**config.mk**
```make
export PLATFORM = asap7
export DESIGN_NAME = seq_subtractor_64bit
export DESIGN_NICKNAME = d
export VERILOG_FILES = /design/src/rtl/sub_defs.sv /design/src/rtl/sub_stage_digit.sv /design/src/rtl/seq_subtractor_64bit.sv
export SDC_FILE = /design/constraint.sdc
export NUM_CORES = 1
export LEC_CHECK = 0
export ABC_AREA = 1
export BUFFER_PORTS_ARGS = -buffer_cell BUFx2_ASAP7_75t_R
export CAP_MARGIN = 20
export CORE_AREA = 1 1 18.3 18.5
export CORNER = BC
export DETAILED_ROUTE_END_ITERATION = 8
export DIE_AREA = 0 0 19.3 19.5
export PLACE_DENSITY = 0.87
export SYNTH_ARGS = -nofsm -noshare
export SYNTH_HDL_FRONTEND = slang
export SYNTH_SLANG_ARGS = --single-unit
export TNS_END_PERCENT = 10
```
**constraint.sdc**
```tcl
# times in ps, capacitances in fF
create_clock -name clk -period 900 [get_ports clk]
set_input_delay 180 -clock clk [delete_from_list [all_inputs] [get_ports clk]]
set_output_delay 180 -clock clk [all_outputs]
set_load 2 [all_outputs]
```
**src/rtl/sub_defs.sv**
```systemverilog
// ---------------------------------------------------------------------------
// sub_defs
//   Shared definitions for the digit-serial subtractor: default operand and
//   digit widths and the controller state encoding.
// ---------------------------------------------------------------------------
package sub_defs;

    localparam int unsigned WIDTH_DEF = 64;
    localparam int unsigned DIGIT_DEF = 8;

    typedef enum logic [1:0] {
        ST_IDLE = 2'd0,
        ST_RUN  = 2'd1,
        ST_DONE = 2'd2
    } state_t;

endpackage : sub_defs

```
**src/rtl/sub_stage_digit.sv**
```systemverilog
// ---------------------------------------------------------------------------
// sub_stage_digit
//   Combinational DIGIT-wide ripple-borrow subtractor: d = a - b - bin.
//   Built from full-subtractor cells chained through the borrow.
//
//   Ports:
//     a    [DIGIT-1:0]  minuend digit
//     b    [DIGIT-1:0]  subtrahend digit
//     bin               borrow-in
//     d    [DIGIT-1:0]  difference digit
//     bout              borrow-out of the most significant cell
// ---------------------------------------------------------------------------
module sub_stage_digit #(
    parameter int unsigned DIGIT = 8
) (
    input  logic [DIGIT-1:0] a,
    input  logic [DIGIT-1:0] b,
    input  logic             bin,
    output logic [DIGIT-1:0] d,
    output logic             bout
);

    logic [DIGIT:0] brw;

    assign brw[0] = bin;

    for (genvar i = 0; i < DIGIT; i++) begin : g_cell
        assign d[i]     = a[i] ^ b[i] ^ brw[i];
        assign brw[i+1] = (~a[i] & b[i]) | (~(a[i] ^ b[i]) & brw[i]);
    end

    assign bout = brw[DIGIT];

endmodule : sub_stage_digit

```
**src/rtl/seq_subtractor_64bit.sv**
```systemverilog
// ---------------------------------------------------------------------------
// seq_subtractor_64bit
//   Digit-serial subtractor computing D = A - B - bin over WIDTH/DIGIT cycles
//   using one reused DIGIT-wide ripple-borrow stage. The inter-digit borrow is
//   registered, so the critical path is a single DIGIT-bit ripple.
//
//   Ports:
//     clk    rising-edge clock
//     rst    synchronous, active-high reset
//     start  request, accepted when idle (or on the done cycle)
//     A, B   operands, captured on an accepted start
//     bin    borrow-in, captured on an accepted start
//     busy   high while digits are being processed
//     done   one-cycle pulse, results valid
//     D      registered difference
//     bout   final borrow (unsigned A < B + bin)
//     ovf    signed overflow
// ---------------------------------------------------------------------------
module seq_subtractor_64bit
    import sub_defs::*;
#(
    parameter int unsigned WIDTH = WIDTH_DEF,
    parameter int unsigned DIGIT = DIGIT_DEF
) (
    input  logic             clk,
    input  logic             rst,
    input  logic             start,
    input  logic [WIDTH-1:0] A,
    input  logic [WIDTH-1:0] B,
    input  logic             bin,
    output logic             busy,
    output logic             done,
    output logic [WIDTH-1:0] D,
    output logic             bout,
    output logic             ovf
);

    localparam int unsigned N     = WIDTH / DIGIT;
    localparam int unsigned CNT_W = (N > 1) ? $clog2(N) : 1;

    state_t             state_q, state_d;
    logic [CNT_W-1:0]   cnt_q, cnt_d;
    logic [WIDTH-1:0]   a_sh_q, a_sh_d;
    logic [WIDTH-1:0]   b_sh_q, b_sh_d;
    logic [WIDTH-1:0]   d_sh_q, d_sh_d;
    logic               brw_q, brw_d;
    logic               a_sgn_q, a_sgn_d;
    logic               b_sgn_q, b_sgn_d;
    logic [WIDTH-1:0]   res_q, res_d;
    logic               bout_q, bout_d;
    logic               ovf_q, ovf_d;

    logic [DIGIT-1:0]       stage_d;
    logic                   stage_bout;
    logic [WIDTH+DIGIT-1:0] d_cat;
    logic [WIDTH-1:0]       d_shift;
    logic                   accept;

    sub_stage_digit #(
        .DIGIT (DIGIT)
    ) u_stage (
        .a    (a_sh_q[DIGIT-1:0]),
        .b    (b_sh_q[DIGIT-1:0]),
        .bin  (brw_q),
        .d    (stage_d),
        .bout (stage_bout)
    );

    // New digit enters at the top; after N shifts digit 0 sits at the bottom.
    assign d_cat   = {stage_d, d_sh_q};
    assign d_shift = d_cat[WIDTH+DIGIT-1:DIGIT];

    // The done cycle also accepts start, giving back-to-back operations
    // every N+1 cycles when start is held high.
    assign accept = start && ((state_q == ST_IDLE) || (state_q == ST_DONE));

    always_comb begin
        state_d = state_q;
        cnt_d   = cnt_q;
        a_sh_d  = a_sh_q;
        b_sh_d  = b_sh_q;
        d_sh_d  = d_sh_q;
        brw_d   = brw_q;
        a_sgn_d = a_sgn_q;
        b_sgn_d = b_sgn_q;
        res_d   = res_q;
        bout_d  = bout_q;
        ovf_d   = ovf_q;

        case (state_q)
            ST_IDLE: begin
                state_d = ST_IDLE;
            end
            ST_RUN: begin
                a_sh_d = a_sh_q >> DIGIT;
                b_sh_d = b_sh_q >> DIGIT;
                d_sh_d = d_shift;
                brw_d  = stage_bout;
                cnt_d  = cnt_q + 1'b1;
                if (cnt_q == CNT_W'(N - 1)) begin
                    res_d   = d_shift;
                    bout_d  = stage_bout;
                    ovf_d   = (a_sgn_q != b_sgn_q) && (stage_d[DIGIT-1] != a_sgn_q);
                    cnt_d   = '0;
                    state_d = ST_DONE;
                end
            end
            ST_DONE: begin
                state_d = ST_IDLE;
            end
            default: begin
                state_d = ST_IDLE;
            end
        endcase

        if (accept) begin
            a_sh_d  = A;
            b_sh_d  = B;
            brw_d   = bin;
            a_sgn_d = A[WIDTH-1];
            b_sgn_d = B[WIDTH-1];
            cnt_d   = '0;
            state_d = ST_RUN;
        end
    end

    always_ff @(posedge clk) begin
        if (rst) begin
            state_q <= ST_IDLE;
            cnt_q   <= '0;
            a_sh_q  <= '0;
            b_sh_q  <= '0;
            d_sh_q  <= '0;
            brw_q   <= 1'b0;
            a_sgn_q <= 1'b0;
            b_sgn_q <= 1'b0;
            res_q   <= '0;
            bout_q  <= 1'b0;
            ovf_q   <= 1'b0;
        end else begin
            state_q <= state_d;
            cnt_q   <= cnt_d;
            a_sh_q  <= a_sh_d;
            b_sh_q  <= b_sh_d;
            d_sh_q  <= d_sh_d;
            brw_q   <= brw_d;
            a_sgn_q <= a_sgn_d;
            b_sgn_q <= b_sgn_d;
            res_q   <= res_d;
            bout_q  <= bout_d;
            ovf_q   <= ovf_d;
        end
    end

    assign busy = (state_q == ST_RUN);
    assign done = (state_q == ST_DONE);
    assign D    = res_q;
    assign bout = bout_q;
    assign ovf  = ovf_q;

endmodule : seq_subtractor_64bit

```
Word-level counts from Yosys, hierarchy flattened

Cells that the tools add are included.

Register bits: 266
Word-level logic and storage cells: 94
Input port bits: 132
Output and inout port bits: 68

Equality and inequality tests: 6
Muxes and demuxes: 10
Add/sub/neg operators: 1
Bitwise gates (word level): 57
Reductions and logical operators: 8

Operator list:

| cell                                                   | number |
|---|---|
| 2-to-1 mux 64 bit                                      | 4 |
| inverter 1 bit                                         | 17 |
| AND 1 bit                                              | 16 |
| XOR 1 bit                                              | 16 |
| OR 1 bit                                               | 8 |
| 2-to-1 mux 1 bit                                       | 5 |
| adder 3 x 1 -> 3 bit (second input constant)           | 1 |
| equality test 3 bit (second input constant)            | 1 |
| 2-to-1 mux 3 bit                                       | 1 |
| inequality test 3 x 1 -> 1 bit (second input constant) | 1 |
| OR reduction 3 bit                                     | 1 |
| equality test 2 x 1 -> 1 bit (second input constant)   | 1 |
| equality test 2 bit (second input constant)            | 1 |
| logical AND 1 bit                                      | 2 |
| logical NOT 2 bit                                      | 1 |
| inequality test 1 bit                                  | 2 |
| AND reduction 2 bit                                    | 1 |
| nonzero test 2 bit                                     | 1 |
| OR reduction 2 bit                                     | 1 |
| logical OR 1 bit                                       | 1 |

Depth between registers and ports, before layout

Gate-level depths: netlist of run 1.

Depth in word-level cells: 20
Mapped depth: 21
Mapped depth without buffers: 21

Hierarchy

From an unflattened synthesis of run 1, not the netlist that was laid out.

Cell total of the unflattened synthesis: 1445
Area total of the unflattened synthesis: 186.245 um^2

By module, submodules not included:

| module               | sequential area each (um^2) | instances | area an instance (um^2) | cells an instance |
|---|---|---|---|---|
| seq_subtractor_64bit | 75.233                      | 1         | 183.446                 | 1421 |
| sub_stage_digit      | 0.000                       | 1         | 2.799                   | 24 |

Worst setup path after synthesis of run 1

OpenSTA, ideal clock, no wires.

Kind: register to register
From: register b_sh_q[0]
To: register ovf_q, in the netlist ovf
Setup time: 15.3 ps
Period minus slack after synthesis: 369.0 ps
Buffers on the path: 0
Arrival: 353.7 ps
Data required time: 884.7 ps
Cell stages (with the launch flop): 22
Slack: 531.0 ps
Cell sequence: DFFHQNx1 INVx1 FAx1 INVx1 FAx1 INVx1 FAx1 INVx1 FAx1 INVx1 FAx1 INVx1 FAx1 INVx1 FAx1 INVx1 FAx1 INVx1 NAND3x1 NAND2x1 NOR2x1 NOR2x1

Word-level cells in the longest chain between the ends: 19
Elaborated cells between the ends (all ways): 20
Those cells by class: eq/ne: 1; bitwise: 18; reduce/logical: 1

RTL lines:

| item                    | RTL line                    | RTL |
|---|---|---|
| start, declared         | seq_subtractor_64bit.sv:44  | `logic [WIDTH-1:0] b_sh_q, b_sh_d;` |
| start signal, assigned  | seq_subtractor_64bit.sv:144 | `b_sh_q <= b_sh_d;` |
| XOR 1 bit               | sub_stage_digit.sv:29       | `assign brw[i+1] = (~a[i] & b[i]) \| (~(a[i] ^ b[i]) & brw[i]);` |
| inverter 1 bit          | sub_stage_digit.sv:29       |  |
| AND 1 bit               | sub_stage_digit.sv:29       |  |
| OR 1 bit *              | sub_stage_digit.sv:29       |  |
| AND 1 bit *             | sub_stage_digit.sv:29       |  |
| OR 1 bit *              | sub_stage_digit.sv:29       |  |
| AND 1 bit *             | sub_stage_digit.sv:29       |  |
| OR 1 bit *              | sub_stage_digit.sv:29       |  |
| [... 4 more ...]        | --                          |  |
| AND 1 bit *             | sub_stage_digit.sv:29       |  |
| OR 1 bit *              | sub_stage_digit.sv:29       |  |
| AND 1 bit *             | sub_stage_digit.sv:29       |  |
| OR 1 bit *              | sub_stage_digit.sv:29       |  |
| XOR 1 bit *             | sub_stage_digit.sv:28       | `assign d[i] = a[i] ^ b[i] ^ brw[i];` |
| named net stage_d[7]    | seq_subtractor_64bit.sv:53  | `logic [DIGIT-1:0] stage_d;` |
| inequality test 1 bit * | seq_subtractor_64bit.sv:103 | `ovf_d = (a_sgn_q != b_sgn_q) && (stage_d[DIGIT-1] != a_sgn_q);` |
| logical AND 1 bit *     | seq_subtractor_64bit.sv:103 |  |
| end signal, assigned    | seq_subtractor_64bit.sv:151 | `ovf_q <= ovf_d;` |
| end, declared           | seq_subtractor_64bit.sv:51  | `logic ovf_q, ovf_d;` |

Mark *: on every way through the listed nets, which the timed path passes. The rest lies on a longest branch.
A chain may end at the register's enable or synchronous reset.

Worst setup path after layout of run 1

From: input port start
To: register b_sh_q[14]

Word-level cells in the longest chain between the ends: 2
Elaborated cells between the ends (all ways): 3
Those cells by class: mux: 1; reduce/logical: 2

RTL lines:

| item                                                           | RTL line                   | RTL |
|---|---|---|
| start, declared                                                | seq_subtractor_64bit.sv:27 | `input logic start,` |
| logical AND 1 bit *                                            | seq_subtractor_64bit.sv:75 | `assign accept = start && ((state_q == ST_IDLE) \|\| (state_q == ST_DONE));` |
| 2-to-1 mux 64 bit / nonzero test 2 bit (equally long branches) | --                         |  |

Every way passes the cells marked *; elsewhere a longest branch is shown, timed or not.

==> impl_metrics.tcl, run 1 <==
set metrics [dict create \
    run_status "finished, final reports clean" \
    hold_path_end "a_sh_q[26]" \
    setup_viol 0 \
    clk_latency_ps 75 \
    reg2reg_depth 6 \
    core_area_um2 297.7 \
    whs_path_depth 1 \
    die-area_um2 376.4 \
    route.detailed.drc 0 \
    reg2reg_setup_slack_ps 405 \
    fin_hold_ws_ps 41.90 \
    reg2reg_to "D[62]" \
    wl_m3_um 1738 \
    synth_ff_type "DFFHQNx1" \
    overflow 0 \
    clockRootBuffer "BUFx4" \
    fin_util_pct 68.04 \
    hold_buffers 0 \
    total_power_uw 1015 \
    firstDrtPassIters 6 \
    m4_length_um 355 \
    clock_sinks 258 \
    cts_tree "done" \
    routed_wl_um 3459 \
    p_per_area_nw_per_um2 5009 \
    slew_viol_final 0 \
    leakage_uw 0.1212 \
    tightest_slew_ps 290.8 \
    vias 12180 \
    crit_path_end_kind "flip-flop" \
    finalNetCount 1697 \
    hpwl_um 2438 \
    cts-resized-gates 0 \
    drv_cap 0 \
    fp.dieH_um 19.50 \
    fin_worst_skew_ps 6.619 \
    die_w_um 19.30 \
    worstSetupStartpointType "primary input" \
    synthesis.nets 1573 \
    period_share_pct 59.75 \
    critPathKind "primary input to flip-flop" \
    gr-usage-all-layers_pct 11.19 \
    ioPinCount 200 \
    hold_violations 0 \
    clockBufferDepth 3 \
    tns_ps 0 \
    diodes 0 \
    wl_m2_um 1235 \
    cp.required_ps 964 \
    synth.avg_cell_area_um2 0.1298 \
    ys_seq_area_share_pct 40.46 \
    yosysWarnings 1 \
    clk_pin_slew_ps 13 \
    fin_cells 1707 \
    drive_gt1_share_pct 28.06 \
    final_common_cell "DFFHQNx1" \
    rsz0062_at_grt "false" \
    place.gp.congestion 0.5633 \
    synth_cells 1433 \
    relSlewSlack_pct 9.111 \
    layout_common_cells "257 x DFFHQNx1, 209 x BUFx2, 188 x INVx1" \
    multiInputGateArea_um2 92.07 \
    reg2reg_from "state_q[0]" \
    hold_start "a_sh_q[26]" \
    grt_max_degree 104 \
    vias_per_cell 7.136 \
    drtAntennaViolNets 0 \
    synth_area_um2 186.0 \
    portBuffers 199 \
    max_freq_mhz 1860 \
    postCtsSetupRepairBufs 0 \
    async_flop_share_pct 0 \
    hold_class "flip-flop to flip-flop" \
    grt_pass1_wl_um 5588 \
    cts-htree-levels 1 \
    area_delta_synth_final_pct 8.923 \
    ir_worst_vdd_v 0.001539 \
    seq_area_um2 75.25 \
    critPathLaunch "start" \
    critPathArrivalTime_ps 602 \
    num_rows 64 \
    cp_max_fo 103 \
    initial_utilization_pct 62.47 \
    drt_iter0_markers 320 \
    grt_pass1_vias 11470 \
    period_minus_slack_ps 537.7 \
    synth.distinct_cells 24 \
    nFillCells 1519 \
    dp.cells 1654 \
    routedWlPerCell_um 2.026 \
    ys_ff_latch 258 \
    numCtsBuffers 29 \
]
-- cell usage after synthesis (2+ instances only) --
| cell type | count | area (um^2) |
|---|---|---|
| OR2x2 | 45 | 3.937 |
| BUFx4f | 14 | 1.633 |
| AOI22x1 | 9 | 1.312 |
| AO22x1 | 2 | 0.2624 |
| BUFx3 | 30 | 2.624 |
| NAND3x1 | 2 | 0.3208 |
| OA21x2 | 122 | 12.45 |
| AND3x1 | 81 | 7.086 |
| BUFx2 | 64 | 4.666 |
| NAND2x1 | 116 | 10.15 |
| FAx1 | 8 | 1.633 |
| DFFHQNx1 | 258 | 75.23 |
| AOI211x1 | 34 | 5.949 |
| NAND2x2 | 4 | 0.5832 |
| AOI21x1 | 147 | 17.15 |
| AO21x1 | 15 | 1.312 |
| NOR2x2 | 3 | 0.4374 |
| OAI21x1 | 168 | 19.60 |
| BUFx6f | 10 | 1.458 |
| INVx1 | 189 | 8.267 |
| NOR2x1 | 109 | 9.535 |
-- flip-flops by register name (all words and copies together), names as in the netlist --
| register | count |
|---|---|
| D | 64 |
| a_sh_q | 64 |
| b_sh_q | 64 |
| d_sh_q | 56 |
| cnt_q | 3 |
| state_q | 2 |
| a_sgn_q | 1 |
| b_sgn_q | 1 |
| bout | 1 |
| brw_q | 1 |
| ovf | 1 |
-- through the flow --
| stage | setup slack, ps | area [um^2] |
|---|---|---|
| floorplan | 531.0 | 186.0 |
| global placement | 331.5 | 195.0 |
| detailed placement | 328.3 | 195.3 |
| CTS | 396.0 | 202.5 |
| global route | 377.1 | 202.5 |
| finish | 362.3 | 202.5 |
-- where the power goes --
part | internal, uW | switching (uW) | leakage [uW] | total (uW)
sequential | 470 | 13.9 | 0.0421 | 484
clock | 189 | 154 | 0.00586 | 343
combinational | 74.4 | 113 | 0.0733 | 188
-- layout make-up --
| class | instances | area share [%] |
|---|---|---|
| clock buffers | 51 | 3.484 |
| well taps | 128 | 1.843 |
| flip-flops and latches | 258 | 37.15 |
| clock inverters | 2 | 0.07198 |
| multi-input cells | 867 | 45.46 |
| repair buffers | 211 | 7.868 |
| inverters | 190 | 4.125 |
-- worst max-delay path, cell delays in order --
cell and delay (ps):
BUFx2 10, BUFx3 44, AND2x4 88, NOR2x2 142
NAND2x1 38, AOI21x1 12
-- worst max path at each step --
stage                       to  slack, ps  depth (start not counted)
floorplan                  ovf        531                         21
global placement    b_sh_q[48]        332                          6
detailed placement  a_sh_q[35]        328                          6
CTS                      D[62]        396                          6
global route        b_sh_q[53]        377                          6
finish              b_sh_q[14]        362                          6
-- kinds of logic after synthesis --
kind of cell	Yosys count	share of synthesized area (%)
adder cells (fa/ha/maj)	8	0.8782
flip-flops	258	40.46
buffers and inverters	308	10.06
AO/OA/AOI/OAI	497	31.21
AND/OR/NAND/NOR	362	17.40
-- per-layer routing --
layer	track usage (%)	vias to the layer above	share of wire (%)
M7	0	-	0
M1	-	4871	-
M5	2.490	0	3.8
M4	3.246	134	10
M2	25.70	6554	36
M6	0	0	0
M3	23.04	622	50
No activity file was read; power rests on OpenSTA's default activity.
==> inputs of run 2 (changes only) <==
CORE_AREA = 1 1 19.1 19.3   (was 1 1 18.3 18.5)
DIE_AREA = 0 0 20.1 20.3   (was 0 0 19.3 19.5)
PLACE_DENSITY = 0.81   (was 0.87)
clock period = 511 ps   (was 900 ps; I/O delays follow)
==> run 2 against run 1 <==
Largest cell class unchanged; the run now ends with max-slew violations unresolved; clock power grew 88%; first-iteration DRC count shrank 38%; critical endpoint is now ovf; design area grew 0.45%; highest routed layer unchanged; register-to-register slack lost 280 ps.
==> impl_metrics.tcl, run 2 (synthesis gave the netlist of run 1 again) <==
set metrics [dict create \
    grt_max_degree 119 \
    grt_pass1_vias 11440 \
    core_area_um2 326.3 \
    crit_path_cell_trace "INVx1 > FAx1 > INVx1 > FAx1 > INVx1 > FAx1 > INVx1 > FAx1 > INVx1 > FAx1 > INVx1 > FAx1 > INVx1 > FAx1 > INVx1 > FAx1 > INVx1 > NAND3x1 > NAND2x1 > NOR2x1 > NOR2x1" \
    violations "max-slew violations" \
    initial_utilization_pct 56.99 \
    layout_common_cells "257 x DFFHQNx1, 206 x BUFx2, 188 x INVx1" \
    critPathArrivalTime_ps 455 \
    overflow 0 \
    drv_cap 0 \
    clockRootBuffer "BUFx4" \
    fin_cells 1716 \
    hold_buffers 0 \
    die_w_um 20.10 \
    setup_viol 0 \
    cpMaxStageDelayCell "FAx1" \
    finalNetCount 1700 \
    critPathKind "flip-flop to flip-flop" \
    run_status "complete, but fails checks" \
    fp.dieH_um 20.30 \
    cpPeakStageDelay_ps 56 \
    critPathMostFrequentCell "INVx1" \
    postCtsSetupRepairBufs 0 \
    drive_gt1_share_pct 28.19 \
    portBuffers 199 \
    slew_viol_final 65 \
    drt_iter0_markers 200 \
    gr-usage-all-layers_pct 10.39 \
    dpl-instance-area_um2 195.7 \
    relSlewSlack_pct -19.52 \
    routed_wl_um 3529 \
    place.gp.congestion 0.5496 \
    die-area_um2 408.0 \
    total_power_uw 1825 \
    max_freq_mhz 2572 \
    clockBufferDepth 3 \
    cts-htree-levels 1 \
    p_per_area_nw_per_um2 8971 \
    diodes 0 \
    hold_class "primary input to flip-flop" \
    area_delta_synth_final_pct 9.409 \
    grt_pass1_wl_um 5650 \
    period_share_pct 76.08 \
    dp.cells 1663 \
    hpwl_um 2444 \
    hold_violations 0 \
    routedWlPerCell_um 2.057 \
    route.detailed.drc 0 \
    clk_latency_ps 76 \
    cp_max_fo 3 \
    ioPinCount 200 \
    cts_tree "done" \
    numCtsBuffers 29 \
    worstSetupStartpointType "flip-flop" \
    firstDrtPassIters 4 \
    vias_per_cell 7.055 \
    drtAntennaViolNets 0 \
    fin_worst_skew_ps 5.306 \
    crit_path_end_kind "flip-flop" \
    cp.required_ps 577 \
    final_area_um2 203.4 \
    rsz0062_at_grt "false" \
    tns_ps 0 \
    leakage_uw 0.1220 \
    tightest_slew_ps 382.5 \
    cts-resized-gates 0 \
    num_rows 67 \
    ir_worst_vdd_v 0.002350 \
    clock_sinks 258 \
    final_common_cell "DFFHQNx1" \
    period_minus_slack_ps 388.8 \
    nFillCells 1671 \
    clk_pin_slew_ps 13 \
    vias 12110 \
]
[run 2: power breakdown]
part	total (uW)	internal (uW)	leakage, uW	switching [uW]
clock	645	369	0.00645	276
sequential	852	827	0.0421	25.1
combinational	328	129	0.0734	199
[run 2: routing by layer]
layer	wire [um]	share of wire, %	track usage (%)	up-vias
M1	-	-	-	4876
M7	0	0	0	-
M5	125	3.5	2.362	0
M6	0	0	0	0
M4	323	9.2	2.764	145
M3	1741	49	21.30	597
M2	1339	38	24.04	6488
[run 2: worst paths after layout]
| check | end | slack, ps | from | depth (start not counted) |
|---|---|---|---|---|
| max reg2reg | ovf | 122 | b_sh_q[0] | 21 |
| min | b_sh_q[62] | 40 | B[62] | 3 |
| min reg2reg | b_sh_q[61] | 42 | b_sh_q[61] | 1 |
| max | ovf | 122 | b_sh_q[0] | 21 |
[run 2: stage by stage]
stage               worst slack (ps)  hold WS [ps]  util [%]
global route                   101.6         36.64     62.36
finish                         122.2         39.56     62.36
detailed placement             120.5         40.89     59.99
global placement               127.3         41.44     59.99
CTS                            120.2         37.80     62.36
floorplan                      142.0         39.31         -
[run 2: worst max-delay path, delay by kind of cell, from the launching register on]
kind	cells	cell delay, ps
AND/OR/NAND/NOR	4	40
adder cells (fa/ha/maj)	8	177
flip-flops	1	36
buffers and inverters	9	125
[run 2: final cells by class]
class,instances,area (um^2),area share [%]
multi-input cells,867,92.07,45.26
clock buffers,52,7.655,3.762
clock inverters,1,0.07290,0.03583
repair buffers,214,16.14,7.933
flip-flops and latches,258,75.25,36.99
inverters,190,8.354,4.106
well taps,134,3.907,1.921
==> inputs of run 3 (changes only) <==
ABC_AREA = 0   (was 1)
CORE_AREA = 1 1 18 18.2   (was 1 1 19.1 19.3)
DIE_AREA = 0 0 19 19.2   (was 0 0 20.1 20.3)
clock period = 405 ps   (was 511 ps; I/O delays follow)
==> run 3 against run 2 <==
The run now ends clean; flip-flop and latch count stayed put; worst setup slack worse by 89 ps; synthesized area decreased by 13%; critical path type unchanged; critical endpoint unchanged; worst hold slack lost 13 ps; power is 22% higher; critical path depth fell by 1; clock skew up 0.74 ps; highest routed layer unchanged; core utilization rose by 0.48 points.
==> impl_metrics.tcl, run 3 <==
set metrics [dict create \
    synth_common_cells "258 x DFFHQNx1, 236 x NAND2x1, 162 x INVx1" \
    vias 10970 \
    synth.distinct_cells 26 \
    leakage_uw 0.1158 \
    num_rows 63 \
    ys_seq_area_share_pct 46.47 \
    place.gp.congestion 0.5313 \
    synth_top_area_share_pct 46.47 \
    drt_iter0_markers 447 \
    synth.avg_cell_area_um2 0.1328 \
    overflow 0 \
    clockRootBuffer "BUFx4" \
    route.detailed.drc 0 \
    clk_pin_slew_ps 12 \
    numCtsBuffers 29 \
    total_power_uw 2228 \
    reg2reg_setup_slack_ps 33 \
    cts_tree "done" \
    hpwl_um 2111 \
    routedWlPerCell_um 2.088 \
    grtUsagem4_pct 3.331 \
    ir_worst_vdd_v 0.004504 \
    grt_max_degree 213 \
    layout_common_cells "258 x DFFHQNx1, 236 x NAND2x1, 211 x BUFx2" \
    crit_path_cell_trace "INVx1 > FAx1 > INVx1 > FAx1 > INVx1 > FAx1 > INVx1 > FAx1 > INVx1 > FAx1 > INVx1 > FAx1 > INVx1 > FAx1 > INVx1 > FAx1 > BUFx3 > AND3x1 > OR3x1 > OA211x2" \
    finalNetCount 1500 \
    area_delta_synth_final_pct 11.94 \
    yosys.cell_count.top_type "DFFHQNx1" \
    use_m3_pct 19.86 \
    max_freq_mhz 2690 \
    period_minus_slack_ps 371.7 \
    synth_cells 1219 \
    grt_pass1_wl_um 5004 \
    vias_per_cell 7.277 \
    use_m2_pct 24.50 \
    fp.dieH_um 19.20 \
    drive_gt1_share_pct 37.22 \
    synth_ff_type "DFFHQNx1" \
    synth_area_um2 161.9 \
    synth_top_cell_by_area "DFFHQNx1" \
    die_w_um 19 \
    fin_worst_skew_ps 6.042 \
    tightest_slew_ps 260.8 \
    setup_viol 0 \
    postCtsSetupRepairBufs 0 \
    hold_class "primary input to flip-flop" \
    run_status "finished, final reports clean" \
    synthesis.nets 1359 \
    cts-htree-levels 1 \
    clockBufferDepth 3 \
    cpPeakStageDelay_ps 41 \
    critPathKind "flip-flop to flip-flop" \
    hold_violations 0 \
    clock_sinks 258 \
    hold_buffers 0 \
    initial_utilization_pct 56.14 \
    worstSetupStartpointType "flip-flop" \
    tns_ps 0 \
    ys_ff_latch 258 \
    diodes 0 \
    wl_m3_um 1474 \
    drv_cap 0 \
    core_area_um2 288.4 \
    grt_pass1_vias 10290 \
    drtAntennaViolNets 0 \
    wl_m2_um 1197 \
    cp.required_ps 477 \
    async_flop_share_pct 0 \
    period_share_pct 91.78 \
    critPathArrivalTime_ps 443 \
    final_common_cell "DFFHQNx1" \
    die-area_um2 364.8 \
    m4_length_um 335 \
    crit_family "adder cells" \
    fin_hold_ws_ps 26.59 \
    nFillCells 1464 \
    cp_max_fo 4 \
    cpMaxStageDelayCell "DFFHQNx1" \
    portBuffers 199 \
    routed_wl_um 3146 \
    clk_latency_ps 75 \
    ioPinCount 200 \
    rsz0062_at_grt "false" \
    slew_viol_final 0 \
    cp_num_buf_inv 9 \
    gr-usage-all-layers_pct 10.32 \
    yosys-top-cells-area "DFFHQNx1 46%, NAND2x1 13%, OA211x2 9.3%, AO32x1 6.3%, INVx1 4.4%" \
    yosysWarnings 1 \
    busiest_layer "M2" \
    firstDrtPassIters 4 \
    relSlewSlack_pct 18.49 \
    crit_path_end_kind "flip-flop" \
    cts-resized-gates 0 \
    p_per_area_nw_per_um2 12290 \
    fin_util_pct 62.84 \
]
-- run 3: logic make-up (layout without fill, tap and decap cells) --
group                      count (synthesis)  in the layout  synth area share (%)
DFF                                      258            258                 46.47
and+or+nand+nor                          358            358                 19.51
AOI/OAI and AO/OA                        327            327                 23.35
adders and majority gates                  8              8                 1.009
buffers and inverters                    268            430                 9.662
-- run 3: power by group --
| part | internal, uW | switching (uW) | total, uW |
|---|---|---|---|
| Clock | 458 | 338 | 796 |
| Combinational | 160 | 164 | 323 |
| Sequential | 1050 | 56.3 | 1110 |
-- run 3: area by class of cell --
class | instances | area [um^2] | area share (%)
Sequential cell | 258 | 75.23 | 41.51
Clock inverter | 1 | 0.07290 | 0.04022
Clock buffer | 51 | 7.480 | 4.127
Inverter | 165 | 7.363 | 4.062
Tap cell | 126 | 3.674 | 2.027
Multi-Input combinational cell | 693 | 71.17 | 39.26
Timing Repair Buffer | 213 | 16.26 | 8.970
-- run 3: through the flow --
step                      instance area [um^2]  std cells  worst slack, ps
final                                    181.2       1507            33.29
after floorplan                          161.9       1219            27.80
after global routing                     181.2       1507            11.63
after CTS                                180.9       1506            35.74
after global placement                   173.4       1454            35.79
after detailed placement                 173.4       1454            29.79
-- run 3: final timing paths --
path,cells past startpoint,from,end
worst max-delay path,20,b_sh_q[0],ovf
worst min-delay path,2,B[58],b_sh_q[58]
worst max register to register,20,b_sh_q[0],ovf
worst min register to register,1,a_sh_q[28],a_sh_q[28]
-- run 3: layer usage --
metal	part of all wire (%)	vias up
M4	11	140
M3	47	667
M2	38	5794
M6	0	0
M1	-	4366
M5	4.4	0
M7	0	-
